--- src/rtl/bike_light_pkg.sv ---
// Shared types and constants for the rear-light mode sequencer.
package bike_light_pkg;

  typedef enum logic [1:0] {
    OFF       = 2'd0,
    RUN       = 2'd1,
    TILT_PEND = 2'd2,
    HAZARD    = 2'd3
  } mode_e;

  typedef enum logic [1:0] {
    TURN_NONE  = 2'd0,
    TURN_LEFT  = 2'd1,
    TURN_RIGHT = 2'd2
  } turn_e;

  localparam logic [1:0] BRK_NONE  = 2'b00;
  localparam logic [1:0] BRK_LIGHT = 2'b01;
  localparam logic [1:0] BRK_HARD  = 2'b11;

  // The unused raw code 10 is treated as a light brake.
  function automatic logic [1:0] brake_map(input logic [1:0] raw);
    case (raw)
      BRK_HARD:         return BRK_HARD;
      2'b10, BRK_LIGHT: return BRK_LIGHT;
      default:          return BRK_NONE;
    endcase
  endfunction

endpackage

--- src/rtl/blink_gen.sv ---
// Blink phase generator: half-period counter with a phase restart and a
// one-cycle pulse marking each high-to-low transition of the blink output.
module blink_gen #(
  parameter int BLINK_HALF = 6_000_000
) (
  input  logic sys_clk,
  input  logic rst,
  input  logic enable,
  input  logic restart,
  output logic blink,
  output logic fall
);

  localparam int CW = $clog2(BLINK_HALF + 1);
  localparam logic [CW-1:0] CNT_LAST = CW'(BLINK_HALF - 1);

  logic [CW-1:0] cnt;

  always_ff @(posedge sys_clk) begin
    if (rst || !enable) begin
      cnt   <= '0;
      blink <= 1'b0;
      fall  <= 1'b0;
    end else if (restart) begin
      // Restart lands high so the first flash is a full half-period.
      cnt   <= '0;
      blink <= 1'b1;
      fall  <= 1'b0;
    end else if (cnt == CNT_LAST) begin
      cnt   <= '0;
      blink <= ~blink;
      fall  <= blink;
    end else begin
      cnt   <= cnt + CW'(1);
      fall  <= 1'b0;
    end
  end

endmodule

--- src/rtl/light_mode_sequencer.sv ---
// Rear-light mode sequencer: brake peak-hold, tilt/crash hazard confirmation,
// blink clock and self-cancelling turn signals feeding the light driver.
module light_mode_sequencer
  import bike_light_pkg::*;
#(
  parameter int BLINK_HALF   = 6_000_000,
  parameter int BRAKE_HOLD   = 3_600_000,
  parameter int TILT_CONFIRM = 1_200_000,
  parameter int TURN_BLINKS  = 8
) (
  input  logic       sys_clk,
  input  logic       rst,
  input  logic       PWR,
  input  logic       acc_valid,
  input  logic [1:0] acc_brake,
  input  logic       tilt_raw,
  input  logic       turn_left_req,
  input  logic       turn_right_req,
  output logic [1:0] brake_intensity,
  output logic       tilt_valid,
  output logic       clk_1Hz,
  output logic       turn_left,
  output logic       turn_right,
  output logic [1:0] mode
);

  localparam int TW = $clog2(TILT_CONFIRM + 1);
  localparam int HW = $clog2(BRAKE_HOLD + 1);
  localparam int RW = $clog2(TURN_BLINKS + 1);
  localparam logic [TW-1:0] TC_LAST     = TW'(TILT_CONFIRM - 1);
  localparam logic [HW-1:0] HOLD_LOAD   = HW'(BRAKE_HOLD);
  localparam logic [RW-1:0] BLINKS_LOAD = RW'(TURN_BLINKS);

  function automatic logic [HW-1:0] hold_dec(input logic [HW-1:0] v);
    return (v == '0) ? '0 : v - HW'(1);
  endfunction

  mode_e         state;
  logic [TW-1:0] tcnt;
  logic [HW-1:0] hold;
  logic [1:0]    last_brk;
  turn_e         turn;
  logic [RW-1:0] turn_rem;
  logic          left_p0, right_p0, left_edge_p1, right_edge_p1;

  logic       flush, active, hazard_entry, turn_ok;
  logic       start_left, start_right, cancel_turn;
  logic       blink_en, blink_restart, blink_fall;
  logic [1:0] sample;

  assign flush    = rst || !PWR;
  assign blink_en = (state != OFF);
  assign mode     = state;
  assign sample   = brake_map(acc_brake);

  always_comb begin
    active       = (state == RUN) || (state == TILT_PEND);
    hazard_entry = 1'b0;
    if (tilt_raw) begin
      if (state == RUN && TILT_CONFIRM == 1) hazard_entry = 1'b1;
      if (state == TILT_PEND && tcnt == TC_LAST) hazard_entry = 1'b1;
    end
    // A hazard entry swallows any turn edge arriving in the same cycle.
    turn_ok       = active && !hazard_entry;
    start_left    = turn_ok && left_edge_p1 && !right_edge_p1 && (turn != TURN_LEFT);
    start_right   = turn_ok && right_edge_p1 && !left_edge_p1 && (turn != TURN_RIGHT);
    cancel_turn   = turn_ok && ((left_edge_p1 && !right_edge_p1 && turn == TURN_LEFT) ||
                                (right_edge_p1 && !left_edge_p1 && turn == TURN_RIGHT));
    blink_restart = hazard_entry || start_left || start_right;
  end

  blink_gen #(
    .BLINK_HALF(BLINK_HALF)
  ) u_blink (
    .sys_clk(sys_clk),
    .rst    (flush),
    .enable (blink_en),
    .restart(blink_restart),
    .blink  (clk_1Hz),
    .fall   (blink_fall)
  );

  assign turn_left  = (turn == TURN_LEFT) && clk_1Hz;
  assign turn_right = (turn == TURN_RIGHT) && clk_1Hz;

  always_ff @(posedge sys_clk) begin
    if (flush) begin
      state           <= OFF;
      tilt_valid      <= 1'b0;
      tcnt            <= '0;
      brake_intensity <= BRK_NONE;
      last_brk        <= BRK_NONE;
      hold            <= '0;
      turn            <= TURN_NONE;
      turn_rem        <= '0;
      left_p0         <= 1'b0;
      right_p0        <= 1'b0;
      left_edge_p1    <= 1'b0;
      right_edge_p1   <= 1'b0;
    end else begin
      // p0: request levels; p1: registered rising edges
      left_p0       <= turn_left_req;
      right_p0      <= turn_right_req;
      left_edge_p1  <= turn_left_req && !left_p0;
      right_edge_p1 <= turn_right_req && !right_p0;

      case (state)
        OFF: state <= RUN;
        RUN: begin
          if (tilt_raw) begin
            if (hazard_entry) begin
              state      <= HAZARD;
              tilt_valid <= 1'b1;
              tcnt       <= '0;
            end else begin
              state <= TILT_PEND;
              tcnt  <= TW'(1);
            end
          end
        end
        TILT_PEND: begin
          if (!tilt_raw) begin
            state <= RUN;
            tcnt  <= '0;
          end else if (hazard_entry) begin
            state      <= HAZARD;
            tilt_valid <= 1'b1;
            tcnt       <= '0;
          end else begin
            tcnt <= tcnt + TW'(1);
          end
        end
        HAZARD: begin
          // tcnt here counts consecutive tilt-free cycles.
          if (tilt_raw) begin
            tcnt <= '0;
          end else if (tcnt == TC_LAST) begin
            state      <= RUN;
            tilt_valid <= 1'b0;
            tcnt       <= '0;
          end else begin
            tcnt <= tcnt + TW'(1);
          end
        end
        default: state <= OFF;
      endcase

      if (hazard_entry || state == HAZARD) begin
        brake_intensity <= BRK_NONE;
        last_brk        <= BRK_NONE;
        hold            <= '0;
      end else if (active) begin
        if (acc_valid) begin
          last_brk <= sample;
          hold     <= (sample >= brake_intensity) ? HOLD_LOAD : hold_dec(hold);
          if (sample > brake_intensity || (sample < brake_intensity && hold == '0))
            brake_intensity <= sample;
        end else begin
          // Once the hold expires, drop straight to the most recent sample.
          hold <= hold_dec(hold);
          if (hold == '0) brake_intensity <= last_brk;
        end
      end

      if (hazard_entry || state == HAZARD) begin
        turn     <= TURN_NONE;
        turn_rem <= '0;
      end else if (active) begin
        if (start_left) begin
          turn     <= TURN_LEFT;
          turn_rem <= BLINKS_LOAD;
        end else if (start_right) begin
          turn     <= TURN_RIGHT;
          turn_rem <= BLINKS_LOAD;
        end else if (cancel_turn) begin
          turn     <= TURN_NONE;
          turn_rem <= '0;
        end else if (blink_fall && turn != TURN_NONE) begin
          if (turn_rem == RW'(1)) begin
            turn     <= TURN_NONE;
            turn_rem <= '0;
          end else begin
            turn_rem <= turn_rem - RW'(1);
          end
        end
      end
    end
  end

endmodule

--- config.mk ---
export PLATFORM = asap7
export DESIGN_NAME = light_mode_sequencer
export DESIGN_NICKNAME = d
export VERILOG_FILES = /design/src/rtl/bike_light_pkg.sv /design/src/rtl/blink_gen.sv /design/src/rtl/light_mode_sequencer.sv
export SDC_FILE = /design/constraint.sdc
export NUM_CORES = 1
export LEC_CHECK = 0
export BUFFER_PORTS_ARGS = -buffer_cell BUFx3_ASAP7_75t_R
export CAP_MARGIN = 20
export CORE_ASPECT_RATIO = 1.75
export CORE_MARGIN = 0.75
export CORE_UTILIZATION = 25
export CORNER = TC
export CTS_CLUSTER_SIZE = 30
export DETAILED_ROUTE_END_ITERATION = 7
export PLACE_DENSITY_LB_ADDON = 0.25
export SLEW_MARGIN = 20
export SYNTH_ARGS = -nofsm -noshare
export SYNTH_HDL_FRONTEND = slang
export SYNTH_HIERARCHICAL = 1
export SYNTH_MINIMUM_KEEP_SIZE = 0
export SYNTH_SLANG_ARGS = --single-unit
--- constraint.sdc ---
# times in ps, capacitances in fF
create_clock -name sys_clk -period 720 [get_ports sys_clk]
set_input_delay 36 -clock sys_clk [delete_from_list [all_inputs] [get_ports sys_clk]]
set_output_delay 36 -clock sys_clk [all_outputs]
set_load 3 [all_outputs]
==> out/results.ini, run 1 <==
[outcome]
run_status=finished, final reports clean

[synthesis]
async_flop_share_pct=0
synth_area_leaders=DFFHQNx1_ASAP7_75t_R 40%, AND3x1_ASAP7_75t_R 8.0%, NAND2x1_ASAP7_75t_R 5.0%, OA211x2_ASAP7_75t_R 4.9%, AND2x2_ASAP7_75t_R 4.3%
postSynthRegisterBits=85
ys_warn_count=33
synthesized_nets=481
yosysMostFrequentCell=DFFHQNx1_ASAP7_75t_R
synth.top_cell.area_share_pct=39.7
synth-main-ff-cell=DFFHQNx1_ASAP7_75t_R
mappedNetlistArea_sq_um=62.4
seq_area_frac_synth_pct=39.7
simple_gate_portion_of_the_synthesized_area_pct=35.1
combinational_family_with_the_most_area_after_synthesis=simple AND/OR/NAND/NOR gates
synthesis.instances=472
netlist-cell-type-count=34
synth_top_cell_by_area=DFFHQNx1_ASAP7_75t_R
synth_compound_area_share_pct=15.3
syn_avg_cell_area_sq_um=0.132
area_share_of_fa_ha_maj_cells_after_synthesis_pct=0
yosys-top-cells-count=85 x DFFHQNx1_ASAP7_75t_R, 57 x AND3x1_ASAP7_75t_R, 36 x NAND2x1_ASAP7_75t_R, 31 x AND2x2_ASAP7_75t_R, 30 x INVx1_ASAP7_75t_R
synth_xor_area_share_pct=5.65

[clocking]
cts_sinks=85
cts.reportedPaths.clkPinSlew_ps=28
clock_tree.buffer_depth=2
cts_buffers=9
clock_tree_from_tritoncts=done
cts.htree.levels=3
cts_repair_resized_insts=0
setup_fix_buffers_added_after_clock_tree_synthesis=0
postCtsHoldBufs=6
clk_root_buffer_cell=BUFx4_ASAP7_75t_R
worstSkewPairLatency_ps=67

[placement]
placedCellCount=626
place.gp.congestion=0.523
half_perimeter_wire_length_after_detailed_placement_microns=813
buffer_ports.inserted=16

[timing]
clock-skew-final_ps=5.06
fmax_mhz=2400
slew_violations=0
tightestPinTransition_ps=167
grt_setup_unrepaired=false
final.period_utilization_pct=57.8
period_minus_ws_final_ps=416
final.setup.tns_ps=0
final-hold-violation-count=0
final-setup-viol-count=0
max_slew_margin_pct=47.7
timing.hold.ws_ps=7.78

[die]
initial_utilization_pct=25.2
core_region_area_sq_um=248
design.die.area_sq_um=301
ios=17
die_w_microns=13.4
placementRows=77
floorplan.die.height_microns=22.4

[critical_path]
reg2reg_slack_ps=304
cp_slowest_stage_delay_ps=88
crit-reg2reg-capture=last_brk[1]
critical_path.top_delay_family=compound AO/OA/AOI/OAI gates
worst_r2r_path_depth=6
critical_path_peak_fanout=26
critPathLaunchType=flip-flop
timing.critical_path.arrival_ps=478
worst_ep_required_time_ps=782
crit_chain=OR4x1, NOR3x1, AND4x1, NAND2x2, AO32x1, OA211x2
crit-reg2reg-launch=tcnt[0]
critical_path.endpoint_type=flip-flop
worstPathBufferInverterCount=0
critical_path.slowest_cell=AO32x1_ASAP7_75t_R
setup.worst_path.class=flip-flop to flip-flop

[power_and_ir_drop]
power_switching_mw=0.0863
share_seq_of_total_power_pct=50.5
power-per-cell-area_nw_per_um2=4360
vdd_ir_drop_max_mv=1.01
share_clk_of_total_power_pct=28.7
p_int_mw=0.216
switching_share_pct=28.5
cellLeakagePower_nw=60.7
combinational_cell_fraction_of_total_power_pct=20.7

[finish]
final_core_util_pct=28.0
final-instance-count-excl-fill=648
area_growth_synth_to_finish_pct=11.2
drive_above_1_share_pct=31.2
num_antenna_cells=0
finish.net_count=499

[detailed_routing]
total_drc_errors_in_the_routed_layout=0
routed_via_density=6.26
wl_per_cell_microns=1.74
drt_first_pass_iters=4
detail-route-antenna-nets=0
detailedRoute.firstIterationViolations=92
route.final.wire_length_mm=1.13
number_of_vias_after_detailed_routing=4057

[hold_path]
min_path_type=primary input to flip-flop
timing.hold.worst.start=tilt_raw
worstHoldPathCells=3
min_to=tilt_valid

[global_route]
grt_start_max_net_pins=27
global_route.usage.total_pct=4.81
grt_pass1_vias=4085
global_route_wire_length_before_repair_mm=1.85
globalRouteOverflowTotal=0

[job]
cap_viol_max_count=0

-- worst max-delay path by stage --
stage / end / cells after the start / slack, ps / startpoint
2_1_floorplan: u_blink/cnt[21] / 11 / 374 / tcnt[8]
5_1_grt: last_brk[1] / 6 / 286 / tcnt[0]
6_report: last_brk[1] / 6 / 304 / tcnt[0]
3_3_place_gp: last_brk[1] / 6 / 317 / tcnt[8]
3_5_place_dp: last_brk[1] / 6 / 312 / tcnt[0]
4_1_cts: last_brk[0] / 6 / 305 / tcnt[0]
-- cell families (layout without fill, tap and decap cells) --
group                  after synthesis  count (layout)
AND/OR/NAND/NOR                    233             233
AO/OA/AOI/OAI                       86              86
flip-flops                          85              85
buffers and inverters               46              68
XOR/XNOR                            22              22
-- layout make-up --
type,count,area [sq um]
fill,1099,179
multi-input combinational,341,35.0
sequential,85,24.8
tap,154,4.49
timing repair buffer,23,1.91
clock buffer,11,1.33
inverter,30,1.31
clock inverter,4,0.569
-- worst register-to-register path: stages, from the launching register on --
cell                  delay (ps)
DFFHQNx1_ASAP7_75t_R          72
OR4x1_ASAP7_75t_R             50
NOR3x1_ASAP7_75t_R            16
AND4x1_ASAP7_75t_R            69
NAND2x2_ASAP7_75t_R           29
AO32x1_ASAP7_75t_R            89
OA211x2_ASAP7_75t_R           86
-- sequential cells by signal (all words and copies together), names as in the netlist, 2 cells and up --
signal / cells
tcnt: 21
turn: 2
last_brk: 2
brake_intensity: 2
u_blink/cnt: 23
mode: 2
hold: 22
turn_rem: 4
-- power by group through the flow --
stage          Clock [mW]  Combinational [mW]  Sequential (mW)
2_1_floorplan           0              0.0563            0.158
3_3_place_gp            0              0.0616            0.159
3_5_place_dp            0              0.0620            0.159
4_1_cts            0.0897              0.0628            0.153
5_1_grt            0.0945              0.0658            0.153
6_report           0.0870              0.0628            0.153
-- stage by stage --
stage	total power [mW]	instance area [sq um]	setup WS, ps
6_report	0.303	69.4	304
5_1_grt	0.314	69.4	286
4_1_cts	0.305	69.3	305
3_5_place_dp	0.221	67.0	312
3_3_place_gp	0.221	67.0	317
2_1_floorplan	0.214	62.4	374
-- cell usage in the layout (no fill, tap or decap), types with 6 or more instances in the layout --
master                Yosys  routed
AND2x2_ASAP7_75t_R       31      31
AND3x1_ASAP7_75t_R       57      57
AND4x1_ASAP7_75t_R       14      14
AO21x1_ASAP7_75t_R       19      19
AOI21x1_ASAP7_75t_R       6       6
BUFx2_ASAP7_75t_R        12       7
BUFx3_ASAP7_75t_R         3      16
BUFx4_ASAP7_75t_R         0       9
DFFHQNx1_ASAP7_75t_R     85      85
INVx1_ASAP7_75t_R        30      30
NAND2x1_ASAP7_75t_R      36      36
NOR2x1_ASAP7_75t_R       17      17
OA211x2_ASAP7_75t_R      26      26
OA21x2_ASAP7_75t_R       15      15
OAI21x1_ASAP7_75t_R      13      13
OR2x2_ASAP7_75t_R        16      16
OR3x1_ASAP7_75t_R        27      27
OR4x1_ASAP7_75t_R        10      10
XNOR2x2_ASAP7_75t_R      13      13
XOR2x2_ASAP7_75t_R        9       9
-- per-layer routing --
metal / vias to the layer above / track usage, % / routed length (microns)
M7: - / 0 / 0
M6: 0 / 0 / 0
M5: 0 / 1.94 / 31
M4: 22 / 1.62 / 55
M3: 118 / 11.0 / 624
M2: 2211 / 8.67 / 413
M1: 1706 / - / -
Note: power is estimated with default switching activity, not from simulation.
==> run 2, diff against run 1 <==
Clock period 720 ps to 370 ps, I/O delays scaled along.
==> run 2 against run 1 <==
Maximum frequency increased by 18%. Design area rose by 4.1%. Highest routed layer unchanged. Hold slack worse by 0.92 ps. Total power increased by 120%. First-iteration DRC count decreased by 13%. Global-route usage about the same. Cell count is 4.2% higher.
==> out/results.ini, run 2 (synthesis results as in run 1) <==
[timing]
grt_setup_unrepaired=false  ; unchanged
slew_violations=0  ; unchanged
final.period_utilization_pct=95.7  ; was 57.8%
final.setup.tns_ps=0  ; unchanged
period_minus_ws_final_ps=354  ; was 416 ps
tightestPinTransition_ps=87.8  ; was 167 ps
clock-skew-final_ps=5.55  ; was 5.06 ps
fmax_mhz=2820  ; was 2400 MHz
final-setup-viol-count=0  ; unchanged
final-hold-violation-count=0  ; unchanged
max_slew_margin_pct=72.6  ; was 47.7%
timing.hold.ws_ps=6.86  ; was 7.78 ps

[finish]
finish.net_count=525  ; was 499
final_cell_mix=85 x DFFHQNx1_ASAP7_75t_R, 57 x AND3x1_ASAP7_75t_R, 36 x NAND2x1_ASAP7_75t_R, 36 x BUFx3_ASAP7_75t_R, 31 x AND2x2_ASAP7_75t_R  ; was 85 x DFFHQNx1_ASAP7_75t_R, 57 x AND3x1_ASAP7_75t_R, 36 x NAND2x1_ASAP7_75t_R
area_growth_synth_to_finish_pct=15.8  ; was 11.2%
mostFrequentLayoutCell=DFFHQNx1_ASAP7_75t_R  ; unchanged
layout.filler_cells=1099  ; unchanged
num_antenna_cells=0  ; unchanged
reg_top3=u_blink/cnt: 23 flops, hold: 22 flops, tcnt: 21 flops  ; unchanged
max_flop_register=u_blink/cnt  ; unchanged
drive_above_1_share_pct=34.7  ; was 31.2%
largest_reg_flops=23  ; unchanged

[die]
die_w_microns=13.4  ; unchanged
placementRows=77  ; unchanged
floorplan.die.height_microns=22.4  ; unchanged
ios=17  ; unchanged
core_region_area_sq_um=248  ; unchanged
initial_utilization_pct=25.2  ; unchanged
design.die.area_sq_um=301  ; unchanged

[global_route]
global_route_wire_length_before_repair_mm=1.88  ; was 1.85 mm
global_route.usage.total_pct=4.80  ; was 4.81%
grt_start_max_net_pins=27  ; unchanged
grt_pass1_vias=4209  ; was 4085
globalRouteOverflowTotal=0  ; unchanged

[critical_path]
crit_chain=OR4x1, NOR3x1, AND4x1, NAND2x2, AOI21x1, INVx1, AND3x1, OA31x2, BUFx3, AND2x2  ; was OR4x1, NOR3x1, AND4x1, NAND2x2, AO32x1, OA211x2
critical_path.slowest_cell=DFFHQNx1_ASAP7_75t_R  ; was AO32x1_ASAP7_75t_R
worst_ep_required_time_ps=433  ; was 782 ps
reg2reg_slack_ps=16  ; was 304 ps
crit-reg2reg-launch=tcnt[10]  ; was tcnt[0]
critical_path.endpoint_type=flip-flop  ; unchanged
setup.worst_path.class=flip-flop to flip-flop  ; unchanged
critical_path_peak_fanout=14  ; was 26
worst_r2r_path_depth=10  ; was 6
critPathLaunchType=flip-flop  ; unchanged
cp_slowest_stage_delay_ps=63  ; was 88 ps
timing.critical_path.arrival_ps=417  ; was 478 ps
crit-reg2reg-capture=u_blink/cnt[1]  ; was last_brk[1]

[power_and_ir_drop]
combinational_cell_fraction_of_total_power_pct=19.3  ; was 20.7%
share_clk_of_total_power_pct=35.4  ; was 28.7%
cellLeakagePower_nw=66.2  ; was 60.7 nW
power-per-cell-area_nw_per_um2=9080  ; was 4360 nW/um^2
share_seq_of_total_power_pct=45.2  ; was 50.5%
vdd_ir_drop_max_mv=2.17  ; was 1.01 mV
power_switching_mw=0.172  ; was 0.0863 mW
switching_share_pct=26.2  ; was 28.5%
p_int_mw=0.484  ; was 0.216 mW

[clocking]
clk_root_buffer_cell=BUFx4_ASAP7_75t_R  ; unchanged
cts_sinks=85  ; unchanged
clock_tree_from_tritoncts=done  ; unchanged
cts.reportedPaths.clkPinSlew_ps=27  ; was 28 ps
cts_buffers=9  ; unchanged
cts.htree.levels=3  ; unchanged
clock_tree.buffer_depth=2  ; unchanged
worstSkewPairLatency_ps=68  ; was 67 ps

[hold_path]
min_to=right_p0  ; was tilt_valid
timing.hold.worst.start=PWR  ; was tilt_raw
min_path_type=primary input to flip-flop  ; unchanged
worstHoldPathCells=4  ; was 3

[detailed_routing]
drt_first_pass_iters=4  ; unchanged
routed_via_density=6.16  ; was 6.26
total_drc_errors_in_the_routed_layout=0  ; unchanged
route.final.wire_length_mm=1.13  ; about the same
detail-route-antenna-nets=0  ; unchanged
number_of_vias_after_detailed_routing=4161  ; was 4057
wl_per_cell_microns=1.67  ; was 1.74 microns
detailedRoute.firstIterationViolations=80  ; was 92

[placement]
buffer_ports.inserted=16  ; unchanged
place.gp.congestion=0.538  ; was 0.523
half_perimeter_wire_length_after_detailed_placement_microns=828  ; was 813 microns

[outcome]
run_status=finished, final reports clean  ; unchanged

[job]
cap_viol_max_count=0  ; unchanged

[run 2: final cells by class]
cell class / instances / area [sq um] / area share (%)
inverter: 30 / 1.31 / 1.82
timing repair buffer: 49 / 4.10 / 5.67
tap: 154 / 4.49 / 6.21
clock buffer: 14 / 2.38 / 3.29
multi-input combinational: 341 / 35.0 / 48.5
clock inverter: 2 / 0.175 / 0.242
sequential: 85 / 24.8 / 34.3
[run 2: metal layers]
metal / wire, microns / global-route usage [%] / vias up
M1: - / - / 1759
M2: 417 / 8.87 / 2263
M3: 636 / 11.1 / 113
M4: 43 / 1.10 / 26
M5: 31 / 2.07 / 0
M6: 0 / 0 / 0
M7: 0 / 0 / -
[run 2: metrics by stage]
stage	power (mW)	setup WS, ps	instance area [sq um]	cells	util, %
final	0.656	15.9	72.3	675	29.1
after global routing	0.676	5.30	72.3	675	29.1
after CTS	0.660	8.82	71.8	670	29.0
after detailed placement	0.432	15.2	68.4	642	27.6
after global placement	0.432	21.5	68.4	642	27.6
after floorplan	0.417	23.8	62.4	472	-
[run 2: critical path: cells and delay by family (launching register included)]
family | cells | cell delay (ps)
AO/OA/AOI/OAI | 2 | 67
buffers and inverters | 2 | 45
flip-flops | 1 | 63
AND/OR/NAND/NOR | 6 | 170
[run 2: worst max-delay path by stage]
stage,start,to,slack [ps],cells after the start
3_5_place_dp,tcnt[9],u_blink/cnt[1],15,10
6_report,tcnt[10],u_blink/cnt[1],16,10
4_1_cts,tcnt[9],u_blink/cnt[1],9,10
5_1_grt,tcnt[10],u_blink/cnt[1],5,10
2_1_floorplan,tcnt[8],u_blink/cnt[21],24,11
3_3_place_gp,tcnt[0],u_blink/cnt[1],22,10
[run 2: repair_timing]
| item | in CTS | in global routing |
|---|---|---|
| gates resized for setup | 0 | 0 |
| setup endpoints to repair | 0 | 5 |
| hold buffers | 12 | 1 |
| endpoints found under the hold margin | 9 | 1 |
| setup buffers | 0 | 4 |
[run 2: power groups by stage]
stage	registers, mW	clock network (mW)	logic (mW)
floorplan	0.307	0	0.110
global placement	0.309	0	0.123
detailed placement	0.309	0	0.124
CTS	0.297	0.237	0.127
global route	0.297	0.245	0.133
finish	0.297	0.232	0.127
==> run 3, diff against run 2 <==
Settings changed: BUFFER_PORTS_ARGS -buffer_cell BUFx3_ASAP7_75t_R to -buffer_cell BUFx2_ASAP7_75t_R, CAP_MARGIN 20 to 0.
==> run 3 against run 2 <==
Clock-buffer cell count down 2. Via count up 3.0%. Hold slack worse by 1.6 ps. Non-clock buffer count down 5. Flip-flop and latch count unchanged. Die area unchanged. Cell count down 0.59%. First-iteration DRC count up 15%. Routed wire length up 4.3%. Register-to-register slack better by 6 ps. Clock power down 27%. Critical path type unchanged. Largest cell class unchanged.
==> out/results.ini, run 3 (synthesis results as in run 1) <==
[outcome]
run_status=finished, final reports clean  ; unchanged

[die]
die_w_microns=13.4  ; unchanged
design.die.area_sq_um=301  ; unchanged
initial_utilization_pct=25.2  ; unchanged
core_region_area_sq_um=248  ; unchanged
floorplan.die.height_microns=22.4  ; unchanged
placementRows=77  ; unchanged
ios=17  ; unchanged

[critical_path]
critical_path_peak_fanout=7  ; was 14
setup.worst_path.class=flip-flop to flip-flop  ; unchanged
timing.critical_path.arrival_ps=411  ; was 417 ps
critPathLaunchType=flip-flop  ; unchanged
worst_ep_required_time_ps=433  ; about the same
worst_setup_path_start=tcnt[10]  ; unchanged
crit-reg2reg-launch=tcnt[10]  ; unchanged
critical_path.endpoint_type=flip-flop  ; unchanged

[detailed_routing]
total_drc_errors_in_the_routed_layout=0  ; unchanged
detailedRoute.firstIterationViolations=92  ; was 80
wl_per_cell_microns=1.75  ; was 1.67 microns
number_of_vias_after_detailed_routing=4286  ; was 4161
detail-route-antenna-nets=0  ; unchanged
route.final.wire_length_mm=1.18  ; was 1.13 mm
drt_first_pass_iters=3  ; was 4
routed_via_density=6.39  ; was 6.16

[clocking]
cts.reportedPaths.clkPinSlew_ps=27  ; about the same
cts_sinks=85  ; unchanged
cts_repair_resized_insts=0  ; unchanged
clk_root_buffer_cell=BUFx4_ASAP7_75t_R  ; unchanged
worstSkewPairLatency_ps=68  ; about the same
cts_buffers=9  ; unchanged
clock_tree_from_tritoncts=done  ; unchanged
cts.htree.levels=3  ; unchanged
clock_tree.buffer_depth=2  ; unchanged

[timing]
fmax_mhz=2880  ; was 2820 MHz
final.setup.tns_ps=0  ; unchanged
max_slew_margin_pct=72.5  ; was 72.6%
setup_slack_ps=22.2  ; was 15.9 ps
final.period_utilization_pct=94.0  ; was 95.7%
final-hold-violation-count=0  ; unchanged
final-setup-viol-count=0  ; unchanged
clock-skew-final_ps=5.03  ; was 5.55 ps
period_minus_ws_final_ps=348  ; was 354 ps
slew_violations=0  ; unchanged
tightestPinTransition_ps=88.1  ; was 87.8 ps
grt_setup_unrepaired=false  ; unchanged

[finish]
num_antenna_cells=0  ; unchanged
reg_top3=u_blink/cnt: 23 flops, hold: 22 flops, tcnt: 21 flops  ; unchanged
drive_above_1_share_pct=34.2  ; was 34.7%
finish.net_count=521  ; was 525
area_growth_synth_to_finish_pct=13.9  ; was 15.8%
layout.filler_cells=1091  ; was 1099
final_cell_mix=85 x DFFHQNx1_ASAP7_75t_R, 57 x AND3x1_ASAP7_75t_R, 36 x NAND2x1_ASAP7_75t_R  ; was 85 x DFFHQNx1_ASAP7_75t_R, 57 x AND3x1_ASAP7_75t_R, 36 x NAND2x1_ASAP7_75t_R, 36 x BUFx3_ASAP7_75t_R, 31 x AND2x2_ASAP7_75t_R
seqCellArea_sq_um=24.8  ; unchanged
multiInputGateArea_sq_um=35.2  ; was 35.0 sq um
largest_reg_flops=23  ; unchanged
max_flop_register=u_blink/cnt  ; unchanged
mostFrequentLayoutCell=DFFHQNx1_ASAP7_75t_R  ; unchanged

[global_route]
global_route.usage.total_pct=4.96  ; was 4.80%
groute.layer.m3.usage_pct=11.2  ; was 11.1%
global_route_wire_length_before_repair_mm=1.93  ; was 1.88 mm
use_m2_pct=9.35  ; was 8.87%
grt_pass1_vias=4153  ; was 4209
grt_start_max_net_pins=27  ; unchanged
m4_usage_pct=1.55  ; was 1.10%
grt-busiest-layer=M3  ; unchanged
globalRouteOverflowTotal=0  ; unchanged

[power_and_ir_drop]
post-layout-total-power_mw=0.592  ; was 0.656 mW
power-per-cell-area_nw_per_um2=8330  ; was 9080 nW/um^2
cellLeakagePower_nw=63.7  ; was 66.2 nW
vdd_ir_drop_max_mv=1.51  ; was 2.17 mV

[hold_path]
timing.hold.worst.start=acc_brake[1]  ; was PWR
min_path_type=primary input to flip-flop  ; unchanged

[placement]
preCtsSetupSlack_ps=18.0  ; was 15.2 ps
buffer_ports.inserted=16  ; unchanged
half_perimeter_wire_length_after_detailed_placement_microns=842  ; was 828 microns
place.gp.congestion=0.533  ; was 0.538

[job]
cap_viol_max_count=0  ; unchanged

## run 3: what timing repair did
item | CTS | global route
setup buffers | 0 | 3
hold endpoints to repair | 8 | 0
hold buffers | 10 | 0
endpoints found under the setup margin | 0 | 5
## run 3: final timing paths
path | endpoint | slack, ps | depth (start not counted)
max | u_blink/cnt[1] | 22 | 10
min | last_brk[1] | 5 | 3
max reg2reg | u_blink/cnt[1] | 22 | 10
min reg2reg | right_edge_p1 | 52 | 1
## run 3: critical path, cell delays in order (launching register included)
cell	delay, ps
DFFHQNx1_ASAP7_75t_R	63
OR4x1_ASAP7_75t_R	51
NOR3x1_ASAP7_75t_R	18
AND4x1_ASAP7_75t_R	41
NAND2x2_ASAP7_75t_R	18
AOI21x1_ASAP7_75t_R	21
INVx1_ASAP7_75t_R	12
AND3x1_ASAP7_75t_R	23
OA31x2_ASAP7_75t_R	42
BUFx3_ASAP7_75t_R	29
AND2x2_ASAP7_75t_R	22
## run 3: area by class of cell
cell class	instances	share of cell area (%)
clock inverter	4	0.492
clock buffer	12	1.91
tap	154	6.32
multi-input combinational	342	49.6
sequential	85	34.9
inverter	30	1.85
timing repair buffer	44	4.97
## run 3: power by group
group	internal, mW	switching, mW
Combinational	0.0646	0.0609
Sequential	0.286	0.0104
Clock	0.0705	0.0993
Total	0.421	0.171
## run 3: per-stage QoR
stage,utilization (%),area [sq um],hold slack [ps],std cells
2_1_floorplan,-,62.4,21.8,472
3_3_place_gp,27.4,68.1,40.9,641
3_5_place_dp,27.4,68.1,40.7,641
4_1_cts,28.4,70.5,1.37,667
5_1_grt,28.6,71.1,0.0833,671
6_report,28.6,71.1,5.28,671
## run 3: layer usage
layer  up-vias  wire length, microns
M1        1754                     -
M2        2386                   422
M3         117                   670
M4          29                    57
M5           0                    27
M6           0                     0
M7           -                     0
